==> config.mk <==
export PLATFORM = asap7
export DESIGN_NAME = pcint0_ctrl
export DESIGN_NICKNAME = d
export VERILOG_FILES = /design/src/rtl/pcint0_ctrl.sv
export SDC_FILE = /design/constraint.sdc
export NUM_CORES = 1
export LEC_CHECK = 0
export ABC_AREA = 1
export BUFFER_PORTS_ARGS = -buffer_cell BUFx4_ASAP7_75t_R
export CAP_MARGIN = 0
export CORE_AREA = 2.5 2.5 10.3 10.5
export CORNER = TC
export DETAILED_ROUTE_END_ITERATION = 7
export DIE_AREA = 0 0 12.8 13
export HOLD_SLACK_MARGIN = 2.0
export PLACE_DENSITY = 0.62
export SLEW_MARGIN = 20
export SYNTH_ARGS = -nofsm -noshare
export SYNTH_HDL_FRONTEND = slang
export SYNTH_SLANG_ARGS = --single-unit
export TNS_END_PERCENT = 20
==> constraint.sdc <==
# times in ps, capacitances in fF
create_clock -name cp2 -period 310 [get_ports cp2]
set_input_delay 31 -clock cp2 [delete_from_list [all_inputs] [get_ports cp2]]
set_output_delay 31 -clock cp2 [all_outputs]
set_load 1 [all_outputs]
==> src/rtl/pcint0_ctrl.sv <==
// pcint0_ctrl: pin-change interrupt controller for one 8-pin port.
// Pins are synchronised, compared against a history register and, where
// enabled by the mask, set the PCIF0 flag. The flag is cleared by software
// (write 1) or by the vector-taken acknowledge, with set taking priority.
// Optional build macro: PCINT_GLITCH_FILTER_EN adds a third synchroniser
// stage and accepts a pin level only once it has been stable for two cycles.
`timescale 1ns/1ps
module pcint0_ctrl #(
  parameter logic [5:0] PCIFR_Address = 6'h1B,
  parameter logic [5:0] PCICR_Address = 6'h3A,
  parameter logic [5:0] PCMSK_Address = 6'h3B
) (
  input  logic       cp2,
  input  logic       ireset,
  input  logic [5:0] IO_Addr,
  input  logic       iore,
  input  logic       iowe,
  input  logic [7:0] dbus_in,
  output logic [7:0] dbus_out,
  output logic       out_en,
  input  logic [7:0] pin_i,
  output logic [7:0] pcmsk_o,
  output logic       pcie0_o,
  output logic       irq_o,
  input  logic       irq_ack_i
);

  logic [7:0] s1;
  logic [7:0] s2;
  logic [7:0] prev;
  logic [7:0] cmp;
  logic [7:0] change;
  logic [7:0] pcmsk;
  logic       pcif0;
  logic       pcie0;
  logic       wr_pcifr;
  logic       wr_pcicr;
  logic       wr_pcmsk;

  assign wr_pcifr = iowe && (IO_Addr == PCIFR_Address);
  assign wr_pcicr = iowe && (IO_Addr == PCICR_Address);
  assign wr_pcmsk = iowe && (IO_Addr == PCMSK_Address);

`ifdef PCINT_GLITCH_FILTER_EN
  logic [7:0] s3;

  // Third synchroniser stage used only to qualify level stability.
  always_ff @(posedge cp2 or posedge ireset) begin
    if (ireset) s3 <= 8'h00;
    else        s3 <= s2;
  end

  // Accept a pin's new level only when s2 and s3 agree; otherwise keep history.
  always_comb begin
    cmp = (s2 & ~(s2 ^ s3)) | (prev & (s2 ^ s3));
  end
`else
  // Without filtering the second synchroniser stage is compared directly.
  always_comb begin
    cmp = s2;
  end
`endif

  // Masked edge detect; history follows every pin regardless of the mask.
  always_comb begin
    change = (cmp ^ prev) & pcmsk;
  end

  // Synchroniser chain and history register.
  always_ff @(posedge cp2 or posedge ireset) begin
    if (ireset) begin
      s1   <= 8'h00;
      s2   <= 8'h00;
      prev <= 8'h00;
    end else begin
      s1   <= pin_i;
      s2   <= s1;
      prev <= cmp;
    end
  end

  // Flag: a detected change always wins over a simultaneous clear.
  always_ff @(posedge cp2 or posedge ireset) begin
    if (ireset) begin
      pcif0 <= 1'b0;
    end else if (|change) begin
      pcif0 <= 1'b1;
    end else if ((wr_pcifr && dbus_in[0]) || irq_ack_i) begin
      pcif0 <= 1'b0;
    end
  end

  // Software-writable control and mask registers.
  always_ff @(posedge cp2 or posedge ireset) begin
    if (ireset) begin
      pcie0 <= 1'b0;
      pcmsk <= 8'h00;
    end else begin
      if (wr_pcicr) pcie0 <= dbus_in[0];
      if (wr_pcmsk) pcmsk <= dbus_in;
    end
  end

  // Combinational read mux; unimplemented bits read as zero.
  always_comb begin
    out_en   = 1'b0;
    dbus_out = 8'h00;
    if (iore) begin
      if (IO_Addr == PCIFR_Address) begin
        out_en   = 1'b1;
        dbus_out = {7'b0, pcif0};
      end else if (IO_Addr == PCICR_Address) begin
        out_en   = 1'b1;
        dbus_out = {7'b0, pcie0};
      end else if (IO_Addr == PCMSK_Address) begin
        out_en   = 1'b1;
        dbus_out = pcmsk;
      end
    end
  end

  assign pcmsk_o = pcmsk;
  assign pcie0_o = pcie0;
  assign irq_o   = pcif0 & pcie0;

endmodule
== After elaboration in Yosys (flattened, before gate mapping) ==
Cells that the tools add are included.
Cells by class
  bitwise operators: 3
  equality and inequality tests: 3
  mux-type cells: 10
  reduce and logical (&&, ||, !) cells: 7
Operators by type and width (number)
  two-way mux 8 bit: 4
  == test 6 bit, second input constant: 2
  bitwise AND 8 bit: 1
  OR reduction 8 bit: 1
  bitwise XOR 8 bit: 1
  == test 6 x 5 -> 1 bit, second input constant: 1
  two-way mux 1 bit: 6
  logical AND 1 bit: 4
  nonzero test 2 bit: 1
  bitwise AND 1 bit: 1
  logical OR 1 bit: 1
Word-level totals
  word-level logic and storage cells: 29
  register bits: 34
  bits of input ports: 27
  output and inout bits: 19

== Depth between registers and ports, before layout ==
Gate-level depths: netlist of run 1.
  word-level depth: 6
  gate-level depth with buffers: 7
  mapped depth without buffers: 7

== Worst setup path before layout of run 1 ==
No wires, ideal clock.
  path kind: reg-to-reg
  from: register pcmsk[0], in the netlist pcmsk_o[0]
  to: register pcif0
  required time: 282.6 ps
  stages on the path, launching flop included: 6
  arrival: 148.8 ps
  buffers on the path: 0
  period minus slack after synthesis: 176.2 ps
  library setup time: 27.4 ps
  path slack: 133.8 ps
  cell sequence: DFFASRHQNx1 > INVx1 > OAI21x1 > OAI22x1 > NOR2x1 > NAND3x1
Between the ends
  cells in the longest elaborated chain, start to end: 3
  elaborated cells between the ends (all ways): 4
  classes of those cells: mux: 1; bitwise: 1; reduce/logical: 2
RTL lines
  start, declared: RTL line 33  | logic [7:0] pcmsk;
  start signal, assigned: RTL line 100  | if (wr_pcmsk) pcmsk <= dbus_in;
  bitwise AND 8 bit (*): RTL line 66  | change = (cmp ^ prev) & pcmsk;
  OR reduction 8 bit (*): RTL line 86  | end else if (|change) begin
  two-way mux 1 bit / nonzero test 2 bit (equally long branches)
  end signal, assigned: RTL line 85  | pcif0 <= 1'b0;
  end signal, assigned: RTL line 87  | pcif0 <= 1'b1;
  end signal, assigned: RTL line 89  | pcif0 <= 1'b0;
  end, declared: RTL line 34  | logic pcif0;
Mark *: on every way between the ends. The rest lies on a longest branch, timed or not.
A chain may end at the register's enable or synchronous reset.

== Worst setup path after layout of run 1 ==
  from: register pcif0
  to: output port dbus_out[0]
Between the ends
  cells in the longest elaborated chain, start to end: 2
RTL lines
  two-way mux 8 bit: RTL line 109  | if (IO_Addr == PCIFR_Address) begin
  two-way mux 8 bit: RTL line 108  | if (iore) begin
  end, declared: RTL line 19  | output logic [7:0] dbus_out,
Every way passes these cells.

==> results of run 1 <==
[repair_timing]
action,CTS,global route
hold buffers,16,0
hold endpoints to repair,8,0
gates resized for setup,0,0
[power groups by stage]
| stage | clock network, uW | logic (uW) | registers, uW |
|---|---|---|---|
| after global placement | 0 | 64.8 | 131 |
| after CTS | 87.6 | 68.6 | 128 |
| final | 85.1 | 67.2 | 128 |
| after global routing | 90.9 | 71.9 | 129 |
| after floorplan | 0 | 37.7 | 130 |
| after detailed placement | 0 | 65.1 | 131 |
[routing by layer]
metal,global-route usage,part of all wire,wire (um),vias up
M1,-,-,-,600
M2,0.0792,0.41,187,804
M3,0.0628,0.43,196,74
M4,0.0234,0.13,62,16
M5,0.00888,0.030,14,0
M6,0,0,0,0
M7,0,0,0,-
[Yosys cell counts]
cell type	n
NOR2x1	7
AO21x1	1
NAND3x1	9
AOI21x1	2
AND2x2	9
AND2x4	2
XNOR2x2	1
INVx2	1
TIEHIx1	1
NOR3x1	2
INVx1	32
OAI21x1	17
BUFx6f	1
INVx3	1
OAI22x1	4
BUFx12f	1
NOR2x2	2
NAND2x2	3
AND3x1	7
NAND2x1	5
DFFASRHQNx1	34
[registers in the layout (all words and copies together), names as in the netlist]
name	count
cmp	8
pcie0_o	1
pcif0	1
pcmsk_o	8
prev	8
s1	8
[final cells by class]
type / instances / share of cell area
Tap cell: 56 / 0.0503
Inverter: 34 / 0.0471
Clock buffer: 8 / 0.0251
Tie cell: 34 / 0.0458
Sequential cell: 34 / 0.397
Timing Repair Buffer: 62 / 0.180
Multi-Input combinational cell: 71 / 0.255
[per-stage QoR]
stage	util	std cells	worst slack, ps	hold WS [ps]
after floorplan	-	175	134	20.6
after global placement	0.522	275	76.0	43.6
after detailed placement	0.522	275	75.6	43.6
after CTS	0.556	299	69.4	4.11
after global routing	0.556	299	61.9	2.02
final	0.556	299	72.5	6.20
[cells by family after synthesis]
logic type	after synthesis	share of synthesized area
AND/OR/NAND/NOR	46	0.226
XOR/XNOR	1	0.00693
buffers and inverters	36	0.0838
flip-flops	34	0.557
AO/OA/AOI/OAI	24	0.125
other	1	0.00189
[worst paths after layout]
path | from | endpoint | slack (ps) | cells after the start
setup reg to reg | pcmsk_o[0]$_DFFE_PP0P_ | pcif0$_DFFE_PP0P_ | 128 | 5
hold reg to reg | s1[6]$_DFF_PP0_ | cmp[6]$_DFF_PP0_ | 43 | 1
max in group asynchronous | ireset | pcmsk_o[0]$_DFFE_PP0P_ | 261 | 3
hold / removal | dbus_in[0] | pcie0_o$_DFFE_PP0P_ | 6 | 3
min in group asynchronous | ireset | s1[3]$_DFF_PP0_ | 19 | 3
setup / recovery | pcif0$_DFFE_PP0P_ | dbus_out[0] | 72 | 4
[worst max-delay path: stages, from the launching register on]
cell         delay (ps)
DFFASRHQNx1          80
NOR3x1               21
NOR2x1               16
AOI21x1              13
BUFx4                26
==> run metrics, run 1 <==
Final min period 238 ps; Worst EP arrival 207 ps; share of the synthesized area in the top cell type 0.557; max_slew headroom 0.682; Peak VDD IR 0.00241 V; Routed WL 461 um; Pint 197 uW; core area 58.4 sq um; Worst-Skew Late Latency 50 ps; share of cells above drive strength 1 0.366; combinational fraction of design power 0.240; global-route wire length before repair 755 um; Net Sw Frac 0.297; GR Util All Layers 0.0355; Seq cells post-synth 34; final worst path period share 0.766; fillcell total 336; Power Total 280 uW; flip-flop and latch area 12.9 sq um; Max clock buf depth 2; pwr dens 8620 nW/um^2; row cnt 28; Flop pwr share 0.456; largest cells by area after synthesis DFFASRHQNx1, OAI21x1, NAND3x1; DRC errors left 0; Initial DRC Count 3; Die X 12.8 um; max-cap viol count 0; Critical Path RT 279 ps; Post-DP Area 30.5 sq um; status finished clean; clk root buf BUFx2; vias in the first global route 1459; port bufs 45; CTS Buf Count 5; Tightest Pin Transition 102 ps; GRT overflow 0; final clock skew 4.35 ps; hpwl dp 367 um; Clock Sink Count 34; clock share of power 0.304; routed vias/inst 5.00; worst min path class input pin to register; most frequent cells in the layout BUFx4, DFFASRHQNx1, TIEHIx1; Multi-input gate area 8.28 sq um; initial core utilization 0.397; Final #Nets 269; RSZ-0062 raised after global routing no; count of pins over their slew limit 0; Synth Instances 142; Netlist Area Pre-Place 23.2 sq um; worst setup path class register to primary output; most common cell after layout, fill and taps aside BUFx4; n_diodes 0; CP Launch Type register; DR pass1 iterations 2; worst-path fanout max 3; TritonCTS clock tree built; Finished Cell Area 32.5 sq um; postcts setup bufs 0; Crit. End Element primary output; Die Height 13 um; Netlist cell types 21; P&R area growth vs syn 40.3%; largest net degree at the start of global routing 35; die area 166 sq um; setup TNS 0 ps; Wirelength per Cell 1.54 um; clock-pin slew on the worst setup and hold paths 31 ps; sequential-to-total area share from yosys stat 0.557; post-synth top area cell DFFASRHQNx1; Hold Vio Cnt, Final 0; Pleak 0.0228 uW; H-tree Lvls 2; Synth Area per Inst 0.163 sq um; I/O pin cnt 46; Final Wtd Congestion 0.524; net switching power 83.3 uW; Final ANT Viol Nets 0; Via Count 1494; FMAX 4.21 GHz; Synth Warn # 1; Setup violations, final 0
Power figures use the tool's default switching activity.
==> run 2, diff against run 1 <==
Settings changed: PLACE_DENSITY 0.62 to 0.64.
Clock period 310 ps to 200 ps, I/O delays scaled along.
==> run 2 against run 1 <==
The flow now finishes with violations (negative setup slack). Total power is 63% higher. Register-to-register slack got worse by 110 ps. Clock-buffer cell count shrank 1. Clock power increased by 57%. Cell area increased by 7.9%. Flip-flop and latch count unchanged. Combinational power up 86%. Worst setup slack lost 95 ps. First-iteration DRC count rose to 14 times the previous value. Largest power group unchanged. Utilization rose by 4.4 points. Sequential share of layout area decreased by 2.9 points.
==> run metrics, run 2 (synthesized netlist as in run 1, its figures left out) <==
port bufs 45; vias in the first global route 1540; wire length on M4 71 um; CP Launch Type register; worst setup path class register to primary output; n_diodes 0; core area 58.4 sq um; Die X 12.8 um; worst-path fanout max 2; Clock Sink Count 34; Final ANT Viol Nets 0; die area 166 sq um; Max clock buf depth 2; Final #Nets 297; clock share of power 0.293; Setup violations, final 9; Via Count 1620; share of cells above drive strength 1 0.461; most frequent cells in the layout BUFx2, DFFASRHQNx1, TIEHIx1, BUFx4, INVx1; Die Height 13 um; failing checks negative setup slack; WL M2 181 um; global-route wire length before repair 777 um; Net Sw Frac 0.308; Hold Vio Cnt, Final 0; DR WL M3 223 um; Final Wtd Congestion 0.508; Pint 316 uW; max_slew headroom 0.686; worst min path class input pin to register; clk root buf BUFx2; GRT overflow 0; min-delay src pin_i[6]; Post-DP Area 31.1 sq um; Critical Path RT 180 ps; P&R area growth vs syn 51.4%; pwr dens 13000 nW/um^2; Finished Cell Area 35.1 sq um; row cnt 28; Final WS setup -23.0 ps; routed vias/inst 4.95; Peak VDD IR 0.00346 V; count of pins over their slew limit 0; H-tree Lvls 2; Worst-Skew Late Latency 51 ps; final clock skew 3.87 ps; worst hold slack 6.35 ps; Flop pwr share 0.434; Initial DRC Count 41; Crit. End Element primary output; RSZ-0062 raised after global routing yes; I/O pin cnt 46; DRC errors left 0; Final min period 223 ps; FMAX 4.48 GHz; net switching power 141 uW; Wirelength per Cell 1.51 um; combinational fraction of design power 0.274; status finished with violations; Tightest Pin Transition 101 ps; final worst path period share 1.12; hpwl dp 381 um; GR Util All Layers 0.0370; CTS Buf Count 5; TritonCTS clock tree built; most common cell after layout, fill and taps aside BUFx2; Routed WL 494 um; Crit Reg-Reg Startpoint pcmsk_o[0]$_DFFE_PP0P_; Worst EP arrival 203 ps; largest net degree at the start of global routing 35; max-cap viol count 0; initial core utilization 0.397; Crit. Startpoint pcmsk_o[0]$_DFFE_PP0P_; DR pass1 iterations 2; Pleak 0.0266 uW; clock-pin slew on the worst setup and hold paths 32 ps
run 2: changes by cell type in the layout (fill, tap and decap cells not counted), sizes merged:
cell,before,now
INV,34,35
BUF,70,97
run 2: worst paths after layout:
check                      slack [ps]           endpoint  cells after the start
max in group asynchronous         163  prev[5]$_DFF_PP0_                      3
max reg2reg                        19  pcif0$_DFFE_PP0P_                      6
min                                 6    s1[6]$_DFF_PP0_                      3
max                               -23        dbus_out[0]                      5
min reg2reg                        42   cmp[7]$_DFF_PP0_                      1
min in group asynchronous           6    s1[2]$_DFF_PP0_                      3
run 2: cell type report:
type,count,area [sq um]
fillers,325,23.3
flip-flops and latches,34,12.9
multi-input cells,71,8.28
repair buffers,90,8.28
inverters,34,1.66
well taps,56,1.63
tie cells,34,1.49
clock buffers,7,0.744
clock inverters,1,0.0875
run 2: power groups by stage:
stage          combinational (uW)  clock [uW]  sequential [uW]
6_report                      125         134              198
5_1_grt                       133         142              200
4_1_cts                       115         135              199
3_5_place_dp                  104           0              203
3_3_place_gp                  103           0              203
2_1_floorplan                58.5           0              202
run 2: worst max-delay path, stage by stage, from the launching register on:
cell and delay (ps):
DFFASRHQNx1 67, BUFx3 26, NOR3x1 12, NOR2x1 13, AOI21x1 14, BUFx4f 19
run 2: metrics by stage:
step / TNS [ps] / power (uW) / setup WS [ps] / utilization / instances
4_1_cts: -123 / 450 / -24.3 / 0.585 / 316
2_1_floorplan: 0 / 261 / 23.8 / - / 175
3_3_place_gp: 0 / 306 / 3.04 / 0.532 / 281
3_5_place_dp: 0 / 307 / 1.00 / 0.532 / 281
5_1_grt: -184 / 475 / -35.1 / 0.601 / 327
6_report: -79.8 / 458 / -23.0 / 0.601 / 327
run 2: routing by layer:
layer / vias to the layer above / share of wire / GRT usage
M4: 21 / 0.14 / 0.0274
M1: 656 / - / -
M2: 861 / 0.37 / 0.0735
M6: 0 / 0 / 0
M7: - / 0 / 0
M3: 82 / 0.45 / 0.0716
M5: 0 / 0.032 / 0.00838
run 2: what timing repair did:
action,4_1_cts,5_1_grt
gates resized for setup,15,5
endpoints found under the hold margin,18,7
setup buffers,2,4
hold buffers,25,7
endpoints found under the setup margin,9,15
pin swaps,7,3
==> run 3, diff against run 2 <==
Settings changed: CORE_AREA 2.5 2.5 10.3 10.5 to 2.5 2.5 11.4 9.4, DIE_AREA 0 0 12.8 13 to 0 0 13.9 11.9, PLACE_DENSITY 0.64 to 0.66.
==> run 3 against run 2 <==
The flow still finishes with violations (negative setup slack). Combinational power up 9%. Cell count fell by 1.5%. Worst setup slack better by 15 ps. Via count increased by 1.9%. Hold slack got worse by 2.9 ps. Clock skew up 0.46 ps. Clock-buffer cell count unchanged. Flip-flop and latch count unchanged. Largest cell class unchanged. Largest power group unchanged. Highest routed layer unchanged.
==> run metrics, run 3 (synthesized netlist as in run 1, its figures left out) <==
Crit Reg-Reg Startpoint pcmsk_o[0]$_DFFE_PP0P_; max_slew headroom 0.674; Final ANT Viol Nets 0; Die Height 11.9 um; crit-path cells NOR3x1, NOR2x1, AOI21x1, BUFx4f; GR Util All Layers 0.0367; P&R area growth vs syn 50.7%; Wirelength per Cell 1.50 um; most frequent cells in the layout BUFx2, DFFASRHQNx1, TIEHIx1, BUFx4, INVx1; worst setup path class register to primary output; H-tree Lvls 2; Final min period 208 ps; Clock Sink Count 34; Final Wtd Congestion 0.501; failing checks negative setup slack; setup TNS -35.7 ps; Tightest Pin Transition 104 ps; Initial DRC Count 22; flip-flop and latch area 12.9 sq um; worst-path fanout max 2; initial core utilization 0.403; Crit. End Element primary output; Worst-Skew Late Latency 51 ps; count of pins over their slew limit 0; share of cells above drive strength 1 0.467; Via Count 1651; Peak VDD IR 0.00320 V; Die X 13.9 um; max-cap viol count 0; global-route wire length before repair 772 um; GR Layer Usage M2 0.0708; Hold Vio Cnt, Final 0; clk root buf BUFx2; CTS Buf Count 5; I/O pin cnt 46; n_diodes 0; Max clock buf depth 2; DR pass1 iterations 2; GRT overflow 0; clock-pin slew on the worst setup and hold paths 32 ps; routed vias/inst 5.13; pwr dens 12500 nW/um^2; worst hold slack 3.41 ps; Critical Path RT 180 ps; Crit. Startpoint pcmsk_o[0]$_DFFE_PP0P_; status finished with violations; final clock skew 4.33 ps; Final WS setup -8.35 ps; row cnt 24; Setup violations, final 8; largest net degree at the start of global routing 35; M4 Track Usage GR 0.0192; fillcell total 330; CP max stage delay 71 ps; FMAX 4.80 GHz; hpwl dp 376 um; placed insts 275; die area 165 sq um; gr busiest metal M3; DRC errors left 0; CP Launch Type register; worst min path class input pin to async pin; Slowest-stage cell, CP DFFASRHQNx1; TritonCTS clock tree built; Final #Nets 300; Routed WL 482 um; RSZ-0062 raised after global routing yes; Pleak 0.0268 uW; final worst path period share 1.04; vias in the first global route 1602; Worst EP arrival 188 ps; core area 57.4 sq um; Multi-input gate area 8.28 sq um; GR Util M3 0.0742; port bufs 45; Finished Layout Cells 322
[run 3: layout make-up]
class | instances | share of cell area
multi-input combinational | 71 | 0.237
clock inverter | 1 | 0.00209
sequential | 34 | 0.369
clock buffer | 7 | 0.0146
inverter | 34 | 0.0476
tie | 34 | 0.0426
tap | 48 | 0.0401
timing repair buffer | 93 | 0.246
[run 3: repair_timing]
action | CTS | global route
hold buffers | 25 | 2
gates resized for setup | 17 | 4
pin swaps | 3 | 2
endpoints found under the setup margin | 8 | 11
setup buffers | 10 | 3
endpoints found under the hold margin | 18 | 2
[run 3: path summary, 6_finish.rpt]
path	endpoint	slack, ps	cells after the start
min in group cp2	s1[7]$_DFF_PP0_	6	3
setup / recovery	dbus_out[0]	-8	4
hold reg to reg	cmp[4]$_DFF_PP0_	45	1
hold / removal	s1[6]$_DFF_PP0_	3	3
setup reg to reg	pcif0$_DFFE_PP0P_	11	6
max in group asynchronous	pcie0_o$_DFFE_PP0P_	161	3
[run 3: power by group]
group          leakage [uW]  internal (uW)  switching, uW
clock network      0.000554           37.3           63.9
logic                0.0200           74.6           61.2
registers           0.00623            185           13.1
[run 3: stage by stage]
stage          setup WS (ps)   util  area (sq um)  power [uW]
2_1_floorplan           23.8      -          24.6         261
3_3_place_gp            6.12  0.540          31.0         307
3_5_place_dp            2.53  0.540          31.0         307
4_1_cts                -11.1  0.600          34.4         430
5_1_grt                -20.1  0.608          34.9         452
6_report               -8.35  0.608          34.9         435
[run 3: critical path: cells and delay by family, from the launching register on]
| family | cells | cell delay [ps] |
|---|---|---|
| AO/OA/AOI/OAI | 1 | 14 |
| flip-flops | 1 | 71 |
| buffers and inverters | 1 | 19 |
| AND/OR/NAND/NOR | 2 | 34 |
[run 3: per-layer routing]
layer / vias up / wire length (um) / part of all wire
M5: 0 / 36 / 0.075
M6: 0 / 0 / 0
M7: - / 0 / 0
M1: 662 / - / -
M3: 72 / 227 / 0.47
M2: 885 / 173 / 0.36
M4: 32 / 45 / 0.093
